**src/rtl/lsu_pkg.sv**
```systemverilog
// Shared definitions for the MEM-stage load/store unit: funct3 codes,
// memory size codes, FSM state encoding and a size-to-byte-count helper.
package lsu_pkg;

    localparam logic [2:0] F3_B  = 3'b000;
    localparam logic [2:0] F3_H  = 3'b001;
    localparam logic [2:0] F3_W  = 3'b010;
    localparam logic [2:0] F3_BU = 3'b100;
    localparam logic [2:0] F3_HU = 3'b101;

    localparam logic [1:0] SZ_BYTE = 2'b00;
    localparam logic [1:0] SZ_HALF = 2'b01;
    localparam logic [1:0] SZ_WORD = 2'b10;

    typedef enum logic [2:0] {
        IDLE,
        SETUP,
        STROBE,
        HOLD,
        CAPTURE,
        RESP
    } state_e;

    function automatic logic [2:0] size_bytes(input logic [1:0] size);
        case (size)
            SZ_HALF: return 3'd2;
            SZ_WORD: return 3'd4;
            default: return 3'd1;
        endcase
    endfunction

endpackage

```
**src/rtl/lsu_decode.sv**
```systemverilog
// Combinational decode of funct3/store/address into memory size, sign
// extension and an access error. Defining LSU_MISALIGN_EN drops the alignment check.
module lsu_decode
    import lsu_pkg::*;
#(
    parameter int ADDR_W    = 9,
    parameter int MEM_BYTES = 512
) (
    input  logic [2:0]  i_funct3,
    input  logic        i_store,
    input  logic [31:0] i_addr,
    output logic [1:0]  o_size,
    output logic        o_sign_ext,
    output logic        o_err
);

    logic        w_legal;
    logic        w_range_err;
    logic        w_align_err;
    logic [32:0] w_last;

    // NOTE: every signal assigned in always_comb gets a default first so no path can infer a latch.
    always_comb begin
        w_legal = 1'b0;
        if (i_store) begin
            w_legal = (i_funct3 == F3_B) || (i_funct3 == F3_H) || (i_funct3 == F3_W);
        end else begin
            case (i_funct3)
                F3_B, F3_H, F3_W, F3_BU, F3_HU: w_legal = 1'b1;
                default:                        w_legal = 1'b0;
            endcase
        end
    end

    assign o_size     = i_funct3[1:0];
    assign o_sign_ext = !i_store && !i_funct3[2] && (i_funct3[1:0] != SZ_WORD);

    // Address of the last byte touched; 33 bits so the sum cannot wrap.
    assign w_last      = {1'b0, i_addr} + 33'(size_bytes(o_size)) - 33'd1;
    assign w_range_err = (i_addr[31:ADDR_W] != '0) || (w_last >= 33'(MEM_BYTES));

`ifdef LSU_MISALIGN_EN
    assign w_align_err = 1'b0;
`else
    assign w_align_err = ((o_size == SZ_HALF) && i_addr[0]) ||
                         ((o_size == SZ_WORD) && (i_addr[1:0] != 2'b00));
`endif

    assign o_err = !w_legal || w_range_err || w_align_err;

endmodule

```
**src/rtl/mem_access_unit.sv**
```systemverilog
// MEM-stage initiator for the 512x8 data memory: accepts one request, strobes
// the memory on an edge-triggered enable and returns the result. Honours LSU_MISALIGN_EN.
module mem_access_unit
    import lsu_pkg::*;
#(
    parameter int ADDR_W    = 9,
    parameter int MEM_BYTES = 512
) (
    input  logic              clk,
    input  logic              rst_n,
    input  logic              req_valid,
    output logic              req_ready,
    input  logic              req_store,
    input  logic [2:0]        req_funct3,
    input  logic [31:0]       req_addr,
    input  logic [31:0]       req_wdata,
    input  logic [4:0]        req_rd,
    output logic              resp_valid,
    input  logic              resp_ready,
    output logic [31:0]       resp_data,
    output logic [4:0]        resp_rd,
    output logic              resp_err,
    output logic              mem_enable,
    output logic              mem_rw,
    output logic [ADDR_W-1:0] mem_addr,
    output logic [31:0]       mem_din,
    output logic [1:0]        mem_size,
    output logic              mem_sign_ext,
    input  logic [31:0]       mem_dout
);

    state_e            r_state;
    state_e            w_next_state;
    logic [ADDR_W-1:0] r_addr;
    logic              r_rw;
    logic [1:0]        r_size;
    logic              r_sign_ext;
    logic [31:0]       r_din;
    logic              r_enable;
    logic [31:0]       r_data;
    logic [4:0]        r_rd;
    logic              r_err;
    logic [1:0]        w_size;
    logic              w_sign_ext;
    logic              w_err;
    logic              w_accept;

    lsu_decode #(
        .ADDR_W    (ADDR_W),
        .MEM_BYTES (MEM_BYTES)
    ) u_decode (
        .i_funct3   (req_funct3),
        .i_store    (req_store),
        .i_addr     (req_addr),
        .o_size     (w_size),
        .o_sign_ext (w_sign_ext),
        .o_err      (w_err)
    );

    assign w_accept = (r_state == IDLE) && req_valid;

    // NOTE: sequential state uses non-blocking assignments so every register samples pre-edge values.
    always_ff @(posedge clk or negedge rst_n) begin
        if (!rst_n) r_state <= IDLE;
        else        r_state <= w_next_state;
    end

    always_comb begin
        w_next_state = r_state;
        case (r_state)
            IDLE:    if (req_valid) w_next_state = w_err ? RESP : SETUP;
            SETUP:   w_next_state = STROBE;
            STROBE:  w_next_state = HOLD;
            HOLD:    w_next_state = CAPTURE;
            CAPTURE: w_next_state = RESP;
            RESP:    if (resp_ready) w_next_state = IDLE;
            default: w_next_state = IDLE;
        endcase
    end

    // The strobe is registered so it is glitch-free, and the async reset still drops it at once.
    always_ff @(posedge clk or negedge rst_n) begin
        if (!rst_n) begin
            r_enable   <= 1'b0;
            r_addr     <= '0;
            r_rw       <= 1'b0;
            r_size     <= SZ_BYTE;
            r_sign_ext <= 1'b0;
            r_din      <= '0;
            r_data     <= '0;
            r_rd       <= '0;
            r_err      <= 1'b0;
        end else begin
            r_enable <= (w_next_state == STROBE) || (w_next_state == HOLD);
            if (w_accept) begin
                r_rd   <= req_rd;
                r_err  <= w_err;
                r_data <= '0;
                // Failed requests leave the memory bus untouched.
                if (!w_err) begin
                    r_addr     <= req_addr[ADDR_W-1:0];
                    r_rw       <= req_store;
                    r_size     <= w_size;
                    r_sign_ext <= w_sign_ext;
                    r_din      <= req_wdata;
                end
            end
            if ((r_state == CAPTURE) && !r_rw) r_data <= mem_dout;
        end
    end

    assign req_ready    = (r_state == IDLE);
    assign resp_valid   = (r_state == RESP);
    assign resp_data    = r_data;
    assign resp_rd      = r_rd;
    assign resp_err     = r_err;
    assign mem_enable   = r_enable;
    assign mem_rw       = r_rw;
    assign mem_addr     = r_addr;
    assign mem_din      = r_din;
    assign mem_size     = r_size;
    assign mem_sign_ext = r_sign_ext;

endmodule
```
**config.mk**
```make
export PLATFORM = ihp-sg13g2
export DESIGN_NAME = mem_access_unit
export DESIGN_NICKNAME = d
export VERILOG_FILES = /design/src/rtl/lsu_pkg.sv /design/src/rtl/lsu_decode.sv /design/src/rtl/mem_access_unit.sv
export SDC_FILE = /design/constraint.sdc
export NUM_CORES = 1
export LEC_CHECK = 0
export BUFFER_PORTS_ARGS = -buffer_cell sg13g2_buf_2
export CAP_MARGIN = 20
export CORE_ASPECT_RATIO = 0.7
export CORE_MARGIN = 35
export CORE_UTILIZATION = 51
export CTS_CLUSTER_SIZE = 4
export DETAILED_ROUTE_END_ITERATION = 6
export GPL_ROUTABILITY_DRIVEN = 0
export PLACE_DENSITY = 0.8
export SETUP_SLACK_MARGIN = 0.4
export SKIP_CTS_REPAIR_TIMING = 1
export SLEW_MARGIN = 25
export SYNTH_ARGS = -nofsm -noshare
export SYNTH_HDL_FRONTEND = slang
export SYNTH_SLANG_ARGS = --single-unit
```
**constraint.sdc**
```tcl
create_clock -name clk -period 2.3 [get_ports clk]
set_input_delay 0.23 -clock clk [delete_from_list [all_inputs] [get_ports clk]]
set_output_delay 0.23 -clock clk [all_outputs]
set_load 0.01 [all_outputs]
```
==> summary.log, run 1 <==
[global_route] largest net degree at the start of global routing 17
[clock_tree] insertion delay of the later-clocked pin in the worst-skew pair 290 ps
[logic_synthesis] leading register cell type out of synthesis sg13g2_dfrbpq_1
[setup_path] cells traversed along the worst timing path buf_2 > and4_1 > nand4_1 > nand2_1 > nand4_1 > nor3_1 > and4_1 > nand4_1 > nor3_2 > buf_8 > buf_4 > mux2_1
[routing] number of vias per cell 6.244
[power] power density of the placed cells 428.2 nW/um^2
[floorplanning] std cell rows 28
[setup_path] type of element capturing the critical path flop
[global_route] vias in the first global route 4696
[setup_path] Crit-path slowest cell sg13g2_and4_1
[sta] Hold WS 92.64 ps
[sta] max-fanout violation count 1
[logic_synthesis] mean cell area of the mapped netlist 17.98 sq um
[floorplanning] die footprint 40860 sq um
[clock_tree] Clock Tree Buf Depth 2
[logic_synthesis] cells after synthesis 490
[setup_path] most frequent cell on the critical path sg13g2_nand4_1
[logic_synthesis] Seq/Total Area, Yosys 47.83%
[floorplanning] Core Box Area 16610 sq um
[logic_synthesis] net count after synthesis 599
[sta] Final Hold Violating Endpoints 0
[routing] WL final 26.41 mm
[sta] FMAX 522.1 MHz
[clock_tree] H-tree levels 4
[outcome] run status finished, violations left
[setup_path] Setup CP Type input pin to flop
[finish] post-route cell area 11690 sq um
[floorplanning] count of pins on the block boundary 195
[placed_design] Detail Placement HPWL 22.02 mm
[worst_hold_path] class of the tightest hold or removal check input pin to flop
[global_route] total global routing track utilization 8.090%
[sta] worst-margin pin slew 318.1 ps
[routing] detailed-route via count 4702
[routing] iteration-0 DRC count of the detailed router 258
[setup_path] sort of element at the start of the critical path input pin
[finish] share of final-layout standard cells stronger than drive strength 1 33.73%
[finish] count of antenna diodes in the layout 0
[logic_synthesis] Yosys warnings 1
[global_route] global-route wire length before repair 36.31 mm
[global_route] leftover overflow at the end of global routing 0
[power] maximum VDD drop 4.732 mV
[global_route] number of antenna violations at the first check in global routing 0
[setup_path] Max Fanout on Critical Path 8
[routing] 1st-pass router iterations 4
[clock_tree] Clock transition at path regs 30 ps
[sta] post-route clock period utilization 83.28%
[floorplanning] die extent in x 227.1 um
[placed_design] number of cells after detailed placement 703
[sta] unrepaired setup endpoints after global routing yes
[setup_path] CP Data Required Time 2470 ps
[logic_synthesis] number of unique standard cell types used by synthesis 35
[sta] tightest slew margin relative to the limit 87.31%
[finish] number of standard cells in the layout, taps in and fillers out 753
[job] count of maximum capacitance violations 0
[clock_tree] CTS tree built
[setup_path] Largest stage delay, worst path 240 ps
[placed_design] area of placed instances 10330 sq um
[sta] Final min period 1915 ps
[clock_tree] number of clock sinks 86
[sta] worst setup skew after layout 5.701 ps
[sta] final-report max-slew violation count 0
[clock_tree] clock tree root driver cell sg13g2_buf_8
[logic_synthesis] Seq cells post-synth 86
[logic_synthesis] post-synthesis cell area 8809 sq um
[setup_path] Data arrival, critical path 2090 ps
[routing] number of nets still failing antenna checks after routing 0
[floorplanning] height of the chip 180.0 um
[floorplanning] initial core utilization 53.03%
[finish] final-stage net count 854
[clock_tree] total CTS buffers 17
[power] leakage power figure 408.3 nW
[placed_design] input/output buffers 194
[routing] number of design rule violations left after detail routing 0
[sta] total negative slack for setup checks 0 ps
[finish] growth of design area from synthesis to finish 32.69%
[power] Power, Total 5.006 mW
[routing] routed len/inst 35.07 um
[outcome] violations in the final reports fanout limit
[floorplanning] number of tap cells inserted 0
[sta] final setup vio count 0
## per-stage QoR
step | util [%] | setup WS, ps
global placement | 62.21 | -31.53
floorplan | - | 408.4
detailed placement | 62.21 | -59.98
CTS | 67.05 | 228.4
global route | 70.36 | 311.4
finish | 70.36 | 384.6
## placed cells by master (no fill, tap or decap), types with 9 or more instances in the layout
master / count
sg13g2_nand2_1: 15
sg13g2_buf_2: 196
sg13g2_and2_1: 13
sg13g2_and4_1: 11
sg13g2_buf_1: 62
sg13g2_nor3_1: 11
sg13g2_nand3_1: 49
sg13g2_inv_1: 54
sg13g2_a221oi_1: 9
sg13g2_a21oi_1: 11
sg13g2_o21ai_1: 54
sg13g2_nor2_1: 11
sg13g2_buf_16: 19
sg13g2_mux2_1: 48
sg13g2_nand4_1: 13
sg13g2_buf_8: 15
sg13g2_dfrbpq_1: 86
## power by group
part / switching (mW) / internal [mW]
logic: 0.541 / 0.402
clock network: 0.479 / 1.05
registers: 0.102 / 2.43
## cells by family after synthesis
group,count (synthesis),share of synthesized area [%]
xor+xnor,4,0.6591
simple gates,175,19.71
flops,86,47.83
compound gates,83,9.266
mux,56,11.70
buf+inv,86,10.83
## state kept, by name, summed over array words and instances, names as in the netlist, 2 cells and up
register   cells
mem_addr       9
mem_size       2
resp_rd        5
resp_data     32
r_state        2
mem_din       32
## path summary, 6_finish.rpt
check / start / endpoint / slack [ps] / cells past startpoint
max in group asynchronous: rst_n / resp_data[9] / 1410 / 4
min reg2reg: resp_data[0] / resp_data[0] / 290 / 2
min: resp_ready / r_state[0] / 90 / 2
max: req_addr[8] / mem_size[0] / 380 / 12
min in group asynchronous: rst_n / mem_din[16] / 190 / 1
max reg2reg: r_state[2] / resp_data[18] / 950 / 6
## routing by layer
| metal | part of all wire [%] | track usage, % | routed length [um] | vias to the layer above |
|---|---|---|---|---|
| Metal1 | - | - | - | 2318 |
| Metal2 | 53 | 20.41 | 13940 | 2230 |
| Metal3 | 43 | 12.75 | 11470 | 152 |
| Metal4 | 3.6 | 0.02155 | 949 | 2 |
| Metal5 | 0.18 | 0.05062 | 47 | - |
## synthesized netlist by cell type, drive strengths merged, types with 11 or more instances
master	number	area, sq um
a21oi	13	117.9
and2	14	127.0
and4	11	159.7
buf	42	714.9
dfrbpq	86	4213
inv	44	239.5
mux2	56	1031
nand2	16	119.8
nand3	49	444.5
nand4	13	141.5
nor2	11	79.83
nor3	13	125.2
o21ai	54	489.9
## layout make-up
cell class / count / area [sq um]
clock buffers: 17 / 749.3
clock inverters: 10 / 54.43
fillers: 747 / 4924
inverters: 44 / 239.5
multi-input cells: 318 / 3694
flip-flops and latches: 86 / 4213
repair buffers: 278 / 2738
## worst max-delay path, delay by kind of cell
| kind | cells | cell delay [ps] |
|---|---|---|
| simple gates | 8 | 1320 |
| buf+inv | 3 | 360 |
| mux | 1 | 160 |
(Power assumes the default switching activity.)
==> inputs of run 2 (changes only) <==
==> constraint.sdc (replaced) <==
create_clock -name clk -period 1.8 [get_ports clk]
set_input_delay 0.18 -clock clk [delete_from_list [all_inputs] [get_ports clk]]
set_output_delay 0.18 -clock clk [all_outputs]
set_load 0.01 [all_outputs]
==> run 2 against run 1 <==
Net effect: the flow finishes with violations (fanout limit, setup timing); global-route usage up 0.28 points; first-iteration DRC count up 84%; critical path depth up 3; largest cell class unchanged; critical path type unchanged; total power up 29%; largest power group unchanged; critical endpoint unchanged; combinational power up 35%; clock-buffer cell count unchanged; sequential power up 28%.
==> summary.log, run 2 (same netlist as run 1, synthesis figures left out) <==
[global_route] Top Usage Layer GRT Metal2
[sta] final-report max-slew violation count 0 [unchanged]
[placed_design] Worst Setup Slack post-DPL -457.3 ps [-397.4 ps]
[setup_path] Reg2Reg Depth 7 [+1]
[clock_tree] Clock transition at path regs 30 ps [about the same]
[clock_tree] CTS tree built
[worst_hold_path] class of the tightest hold or removal check input pin to flop
[global_route] Metal2 demand-to-capacity share in global routing 20.90% [+0.48 points]
[finish] most common cell after layout, fill and taps aside sg13g2_buf_2
[sta] tightest slew margin relative to the limit 84.86% [-2.5 points]
[sta] Final Hold Violating Endpoints 0 [unchanged]
[power] power density of the placed cells 519.1 nW/um^2 [+21%]
[routing] number of design rule violations left after detail routing 0 [unchanged]
[setup_path] CP Buf/Inv Count 6 [+3]
[routing] iteration-0 DRC count of the detailed router 474 [+84%]
[clock_tree] total CTS buffers 17 [unchanged]
[finish] area taken by multi-input logic gates 3692 sq um [about the same]
[setup_path] setup slack of the worst register-to-register path 400 ps [-550 ps]
[power] leakage power figure 371.2 nW [-9.1%]
[worst_hold_path] count of cells along the worst hold path 2 [unchanged]
[setup_path] family with the most delay on the worst path simple AND/OR/NAND/NOR gates
[global_route] leftover overflow at the end of global routing 0 [unchanged]
[global_route] vias in the first global route 5014 [+6.8%]
[routing] detailed-route via count 5154 [+9.6%]
[floorplanning] die extent in x 227.1 um [unchanged]
[setup_path] Crit-path slowest cell sg13g2_nor3_2
[setup_path] cells traversed along the worst timing path buf_8 > buf_1 > nand2b_1 > nand4_1 > a21oi_2 > buf_2 > buf_2 > o21ai_1 > nor3_2 > mux2_1 > nand4_1 > nor3_2 > buf_8 > buf_2 > mux2_1
[clock_tree] insertion delay of the later-clocked pin in the worst-skew pair 290 ps [about the same]
[setup_path] Max Fanout on Critical Path 8 [unchanged]
[setup_path] type of element capturing the critical path flop
[setup_path] most frequent cell on the critical path sg13g2_buf_2
[sta] slack of the critical path -275.9 ps [-660.5 ps]
[floorplanning] die footprint 40860 sq um [unchanged]
[finish] FF+latch area 4213 sq um [unchanged]
[setup_path] Setup CP Type input pin to flop
[finish] count of filler cells inserted in the layout 706 [-5.5%]
[clock_tree] H-tree levels 4 [unchanged]
[routing] 1st-pass router iterations 4 [unchanged]
[finish] growth of design area from synthesis to finish 41.13%
[finish] final-stage net count 949 [+11%]
[clock_tree] number of clock sinks 86 [unchanged]
[sta] worst setup skew after layout 5.263 ps [-0.4388 ps]
[global_route] total global routing track utilization 8.371% [+0.28 points]
[worst_hold_path] endpoint with the worst hold slack r_state[0]
[floorplanning] Core Box Area 16610 sq um [unchanged]
[sta] final setup vio count 46 [+46]
[power] maximum VDD drop 5.876 mV [+24%]
[global_route] number of antenna violations at the first check in global routing 0 [unchanged]
[sta] post-route clock period utilization 115.3%
[setup_path] Data arrival, critical path 2250 ps [+160 ps]
[worst_hold_path] Hold Startpoint resp_ready
[setup_path] endpoint of the lowest-slack register-to-register path mem_size[0]
[setup_path] startpoint of the worst register-to-register path r_state[0]
[outcome] run status finished, violations left
[floorplanning] number of tap cells inserted 0 [unchanged]
[routing] routed len/inst 33.45 um [-4.6%]
[finish] share of final-layout standard cells stronger than drive strength 1 31.72% [-2.0 points]
[sta] max-fanout violation count 1 [unchanged]
[global_route] largest net degree at the start of global routing 17 [unchanged]
[floorplanning] std cell rows 28 [unchanged]
[floorplanning] initial core utilization 53.03% [unchanged]
[global_route] Metal4 usage 0.08622% [+0.065 points]
[finish] count of antenna diodes in the layout 0 [unchanged]
[routing] number of vias per cell 6.078 [-2.7%]
[global_route] grt Metal3 use 13.37% [+0.62 points]
[sta] Final min period 2076 ps
[setup_path] CP Data Required Time 1970 ps [-500 ps]
[job] count of maximum capacitance violations 0 [unchanged]
[setup_path] sort of element at the start of the critical path input pin
[placed_design] input/output buffers 194 [unchanged]
[routing] number of nets still failing antenna checks after routing 0 [unchanged]
[floorplanning] count of pins on the block boundary 195 [unchanged]
[clock_tree] Clock Tree Buf Depth 2 [unchanged]
[routing] WL final 28.37 mm [+7.4%]
[outcome] violations in the final reports fanout limit, setup timing
[finish] top library cells by usage in the layout, fill and taps aside sg13g2_buf_2, sg13g2_buf_1, sg13g2_dfrbpq_1
[sta] unrepaired setup endpoints after global routing yes
[sta] FMAX 481.7 MHz
[setup_path] Critical Path Source req_funct3[0]
[clock_tree] clock tree root driver cell sg13g2_buf_8
[power] Power, Total 6.453 mW [+29%]
[global_route] global-route wire length before repair 37.96 mm [+4.5%]
[placed_design] Detail Placement HPWL 22.74 mm [+3.3%]
[sta] worst-margin pin slew 379.6 ps [+61.48 ps]
[floorplanning] height of the chip 180.0 um [unchanged]
[setup_path] Largest stage delay, worst path 250 ps [about the same]
[run 2: cell types whose count changed in the layout (fill, tap and decap cells not counted), sizes merged]
cell,change
buf,+95
[run 2: cell type report]
| cell class | count | area share [%] |
|---|---|---|
| Clock buffer | 17 | 6.027 |
| Inverter | 44 | 1.926 |
| Timing Repair Buffer | 373 | 28.02 |
| Sequential cell | 86 | 33.89 |
| Clock inverter | 10 | 0.4378 |
| Multi-Input combinational cell | 318 | 29.70 |
[run 2: routing by layer]
layer   part of all wire [%]  up-vias  wire, um
Metal1                     -     2514         -
Metal2                    52     2377     14740
Metal3                    43      261     12140
Metal4                   5.1        2      1443
Metal5                  0.14        -        40
[run 2: where the power goes]
| group | internal, mW | switching (mW) |
|---|---|---|
| sequential | 3.10 | 0.143 |
| clock | 1.34 | 0.594 |
| combinational | 0.547 | 0.720 |
| total | 5.00 | 1.46 |
[run 2: how the worst max path moves through the flow]
stage | end | cells past startpoint
after floorplan | mem_rw | 13
after global placement | mem_din[11] | 12
after detailed placement | mem_din[6] | 12
after CTS | mem_din[15] | 12
after global routing | mem_size[0] | 15
final | mem_size[0] | 15
[run 2: metrics by stage]
| step | util [%] | hold slack, ps | cells | area [sq um] | TNS [ps] |
|---|---|---|---|---|---|
| after floorplan | - | 256.4 | 490 | 8811 | -777.6 |
| after global placement | 66.77 | 274.7 | 797 | 11090 | -14630 |
| after detailed placement | 66.77 | 279.3 | 797 | 11090 | -19370 |
| after CTS | 71.60 | 19.84 | 824 | 11900 | -6247 |
| after global routing | 74.84 | 14.73 | 848 | 12430 | -14740 |
| final | 74.84 | 38.17 | 848 | 12430 | -11150 |
==> inputs of run 3 (changes only) <==
--- a/config.mk
+++ b/config.mk
@@ -6,15 +6,15 @@
 export NUM_CORES = 1
 export LEC_CHECK = 0
 export BUFFER_PORTS_ARGS = -buffer_cell sg13g2_buf_2
-export CAP_MARGIN = 20
 export CORE_ASPECT_RATIO = 0.7
 export CORE_MARGIN = 35
-export CORE_UTILIZATION = 51
+export CORE_UTILIZATION = 52
+export CTS_BUF_LIST = sg13g2_buf_8
 export CTS_CLUSTER_SIZE = 4
 export DETAILED_ROUTE_END_ITERATION = 6
 export GPL_ROUTABILITY_DRIVEN = 0
-export PLACE_DENSITY = 0.8
-export SETUP_SLACK_MARGIN = 0.4
+export PLACE_DENSITY = 0.81
+export SETUP_SLACK_MARGIN = 0.3
 export SKIP_CTS_REPAIR_TIMING = 1
 export SLEW_MARGIN = 25
 export SYNTH_ARGS = -nofsm -noshare
==> run 3 against run 2 <==
Net effect: the flow still finishes with violations (fanout limit, setup timing); fmax increased by 2.3%; combinational power is essentially flat; critical path depth is the same; highest routed layer unchanged; total power fell by 12%; sequential power hardly changed; sequential cell count stayed put; final area shrank 5.7%; critical path type unchanged; core utilization is 3.6 points lower; largest power group unchanged.
==> summary.log, run 3 (same netlist as run 1, synthesis figures left out) <==
[outcome] run status finished, violations left
[outcome] violations in the final reports fanout limit, setup timing
[sta] worst-margin pin slew 269.3 ps [-110.3 ps]
[floorplanning] Core Box Area 16460 sq um [-0.92%]
[clock_tree] Clock Tree Buf Depth 2 [unchanged]
[power] power density of the placed cells 484.7 nW/um^2 [-6.6%]
[floorplanning] height of the chip 178.9 um [-0.59%]
[worst_hold_path] Hold Startpoint resp_ready
[sta] total negative slack for setup checks -8791 ps [+2358 ps]
[finish] share of the core filled with cells 71.24% [-3.6 points]
[floorplanning] die extent in x 225.6 um [-0.67%]
[power] P_int 4.331 mW [-13%]
[sta] unrepaired setup endpoints after global routing yes
[setup_path] CP Data Required Time 1910 ps [-60 ps]
[floorplanning] die footprint 40350 sq um [-1.3%]
[global_route] global-route wire length before repair 38.55 mm [+1.6%]
[power] relative contribution of sequential cells to total power 57.0% [+6.7 points]
[placed_design] area of placed instances 11080 sq um [-0.13%]
[setup_path] sort of element at the start of the critical path input pin
[global_route] largest net degree at the start of global routing 17 [unchanged]
[worst_hold_path] count of cells along the worst hold path 2 [unchanged]
[sta] final-report max-slew violation count 0 [unchanged]
[routing] number of design rule violations left after detail routing 0 [unchanged]
[placed_design] Worst Setup Slack post-DPL -526.9 ps [-69.55 ps]
[setup_path] setup slack of the worst register-to-register path 520 ps [+120 ps]
[power] combinational power share 22.3% [+2.7 points]
[finish] count of antenna diodes in the layout 0 [unchanged]
[power] share of total power in the clock network 20.8% [-9.2 points]
[sta] worst setup skew after layout 3.237 ps [-2.025 ps]
[clock_tree] total CTS buffers 17 [unchanged]
[routing] 1st-pass router iterations 4 [unchanged]
[placed_design] input/output buffers 194 [unchanged]
[global_route] leftover overflow at the end of global routing 0 [unchanged]
[setup_path] endpoint of the lowest-slack register-to-register path mem_din[8]
[power] P_sw 1.353 mW [-7.2%]
[setup_path] Reg2Reg Depth 7 [unchanged]
[routing] DR WL Metal4 1.413 mm [-2.1%]
[clock_tree] H-tree levels 4 [unchanged]
[global_route] number of antenna violations at the first check in global routing 0 [unchanged]
[finish] most common cell after layout, fill and taps aside sg13g2_buf_2
[sta] max-fanout violation count 1 [unchanged]
[finish] share of final-layout standard cells stronger than drive strength 1 30.04% [-1.7 points]
[floorplanning] count of pins on the block boundary 195 [unchanged]
[setup_path] startpoint of the worst register-to-register path r_state[0]
[placed_design] Detail Placement HPWL 22.99 mm [+1.1%]
[finish] growth of design area from synthesis to finish 33.12%
[routing] post-route Metal2 wirelength 14.10 mm [-4.3%]
[power] leakage power figure 387.7 nW [+4.5%]
[job] count of maximum capacitance violations 0 [unchanged]
[global_route] total global routing track utilization 8.555% [+0.18 points]
[routing] routed len/inst 32.79 um [-2.0%]
[sta] slack of the critical path -228.7 ps [+47.23 ps]
[worst_hold_path] endpoint with the worst hold slack r_state[0]
[sta] FMAX 492.9 MHz [+2.3%]
[routing] WL final 27.18 mm [-4.2%]
[floorplanning] std cell rows 28 [unchanged]
[setup_path] cells traversed along the worst timing path buf_8 > nand2b_1 > a22oi_1 > a221oi_1 > buf_2 > buf_2 > o21ai_1 > nand3_1 > nor4_2 > nand4_1 > nor3_2 > buf_2 > buf_8 > buf_16 > mux2_1
[setup_path] most frequent cell on the critical path sg13g2_buf_2
[clock_tree] CTS tree built
[setup_path] Setup CP Type input pin to flop
[routing] number of nets still failing antenna checks after routing 0 [unchanged]
[routing] iteration-0 DRC count of the detailed router 382 [-19%]
[floorplanning] initial core utilization 53.52% [+0.49 points]
[global_route] vias in the first global route 5124 [+2.2%]
[sta] Final Hold Violating Endpoints 0 [unchanged]
[routing] total length of routed Metal3 wires 11.64 mm [-4.1%]
[power] Sw Share 23.80% [+1.2 points]
[finish] post-route cell area 11730 sq um [-5.7%]
[worst_hold_path] class of the tightest hold or removal check input pin to flop
[setup_path] Max Fanout on Critical Path 7 [-1]
[sta] final setup vio count 46 [unchanged]
[setup_path] Data arrival, critical path 2140 ps [-110 ps]
[clock_tree] insertion delay of the later-clocked pin in the worst-skew pair 230 ps [-60 ps]
[floorplanning] number of tap cells inserted 0 [unchanged]
[finish] final-stage net count 930 [-2.0%]
[clock_tree] clock tree root driver cell sg13g2_buf_8
[setup_path] Crit-path slowest cell sg13g2_nand3_1
[sta] tightest slew margin relative to the limit 89.26% [+4.4 points]
[setup_path] Largest stage delay, worst path 180 ps [-70 ps]
[routing] number of vias per cell 6.125 [+0.78%]
[clock_tree] number of clock sinks 86 [unchanged]
[power] maximum VDD drop 6.643 mV [+13%]
[sta] post-route clock period utilization 112.7% [-2.6 points]
[routing] detailed-route via count 5078 [-1.5%]
[setup_path] type of element capturing the critical path flop
[clock_tree] Clock transition at path regs 30 ps [about the same]
[finish] top library cells by usage in the layout, fill and taps aside sg13g2_buf_2, sg13g2_buf_1, sg13g2_dfrbpq_1
[sta] Final min period 2029 ps [-47.23 ps]
run 3: how the worst max path moves through the flow:
stage,depth (start not counted),start,end,slack (ps)
after global placement,14,req_funct3[0],mem_din[3],-460
after global routing,15,req_funct3[0],mem_din[13],-330
final,15,req_funct3[0],mem_din[8],-230
after detailed placement,13,req_funct3[1],mem_din[13],-530
after CTS,13,req_funct3[1],mem_din[13],-300
after floorplan,13,req_funct3[0],mem_rw,-20
run 3: cell type report:
| type | count | area [sq um] |
|---|---|---|
| clock inverters | 10 | 54.43 |
| fillers | 740 | 4734 |
| multi-input cells | 318 | 3651 |
| repair buffers | 354 | 3168 |
| clock buffers | 17 | 401.0 |
| inverters | 44 | 239.5 |
| flip-flops and latches | 86 | 4213 |
run 3: routing by layer:
| layer | vias to the layer above | GRT usage [%] | part of all wire (%) |
|---|---|---|---|
| Metal3 | 261 | 13.24 | 43 |
| Metal5 | - | 0 | 0.085 |
| Metal4 | 6 | 0.2816 | 5.2 |
| Metal2 | 2342 | 21.69 | 52 |
| Metal1 | 2469 | - | - |
run 3: critical path: cells and delay by family:
kind	cells	cell delay, ps
buffers and inverters	6	590
multiplexers	1	160
AO/OA/AOI/OAI	3	470
AND/OR/NAND/NOR	5	740
run 3: per-stage QoR:
step                      instances  power (mW)  hold slack, ps
final                           829       5.684           108.9
after global routing            829       5.890           105.3
after CTS                       817       5.678           100.0
after detailed placement        790       4.480           279.2
after global placement          790       4.400           273.4
after floorplan                 490       3.830           256.4
run 3: power groups by stage:
stage | combinational, mW | clock (mW) | sequential (mW)
3_3_place_gp | 1.16 | 0 | 3.24
2_1_floorplan | 0.536 | 0 | 3.29
4_1_cts | 1.24 | 1.20 | 3.24
6_report | 1.27 | 1.18 | 3.24
5_1_grt | 1.36 | 1.27 | 3.26
3_5_place_dp | 1.22 | 0 | 3.26
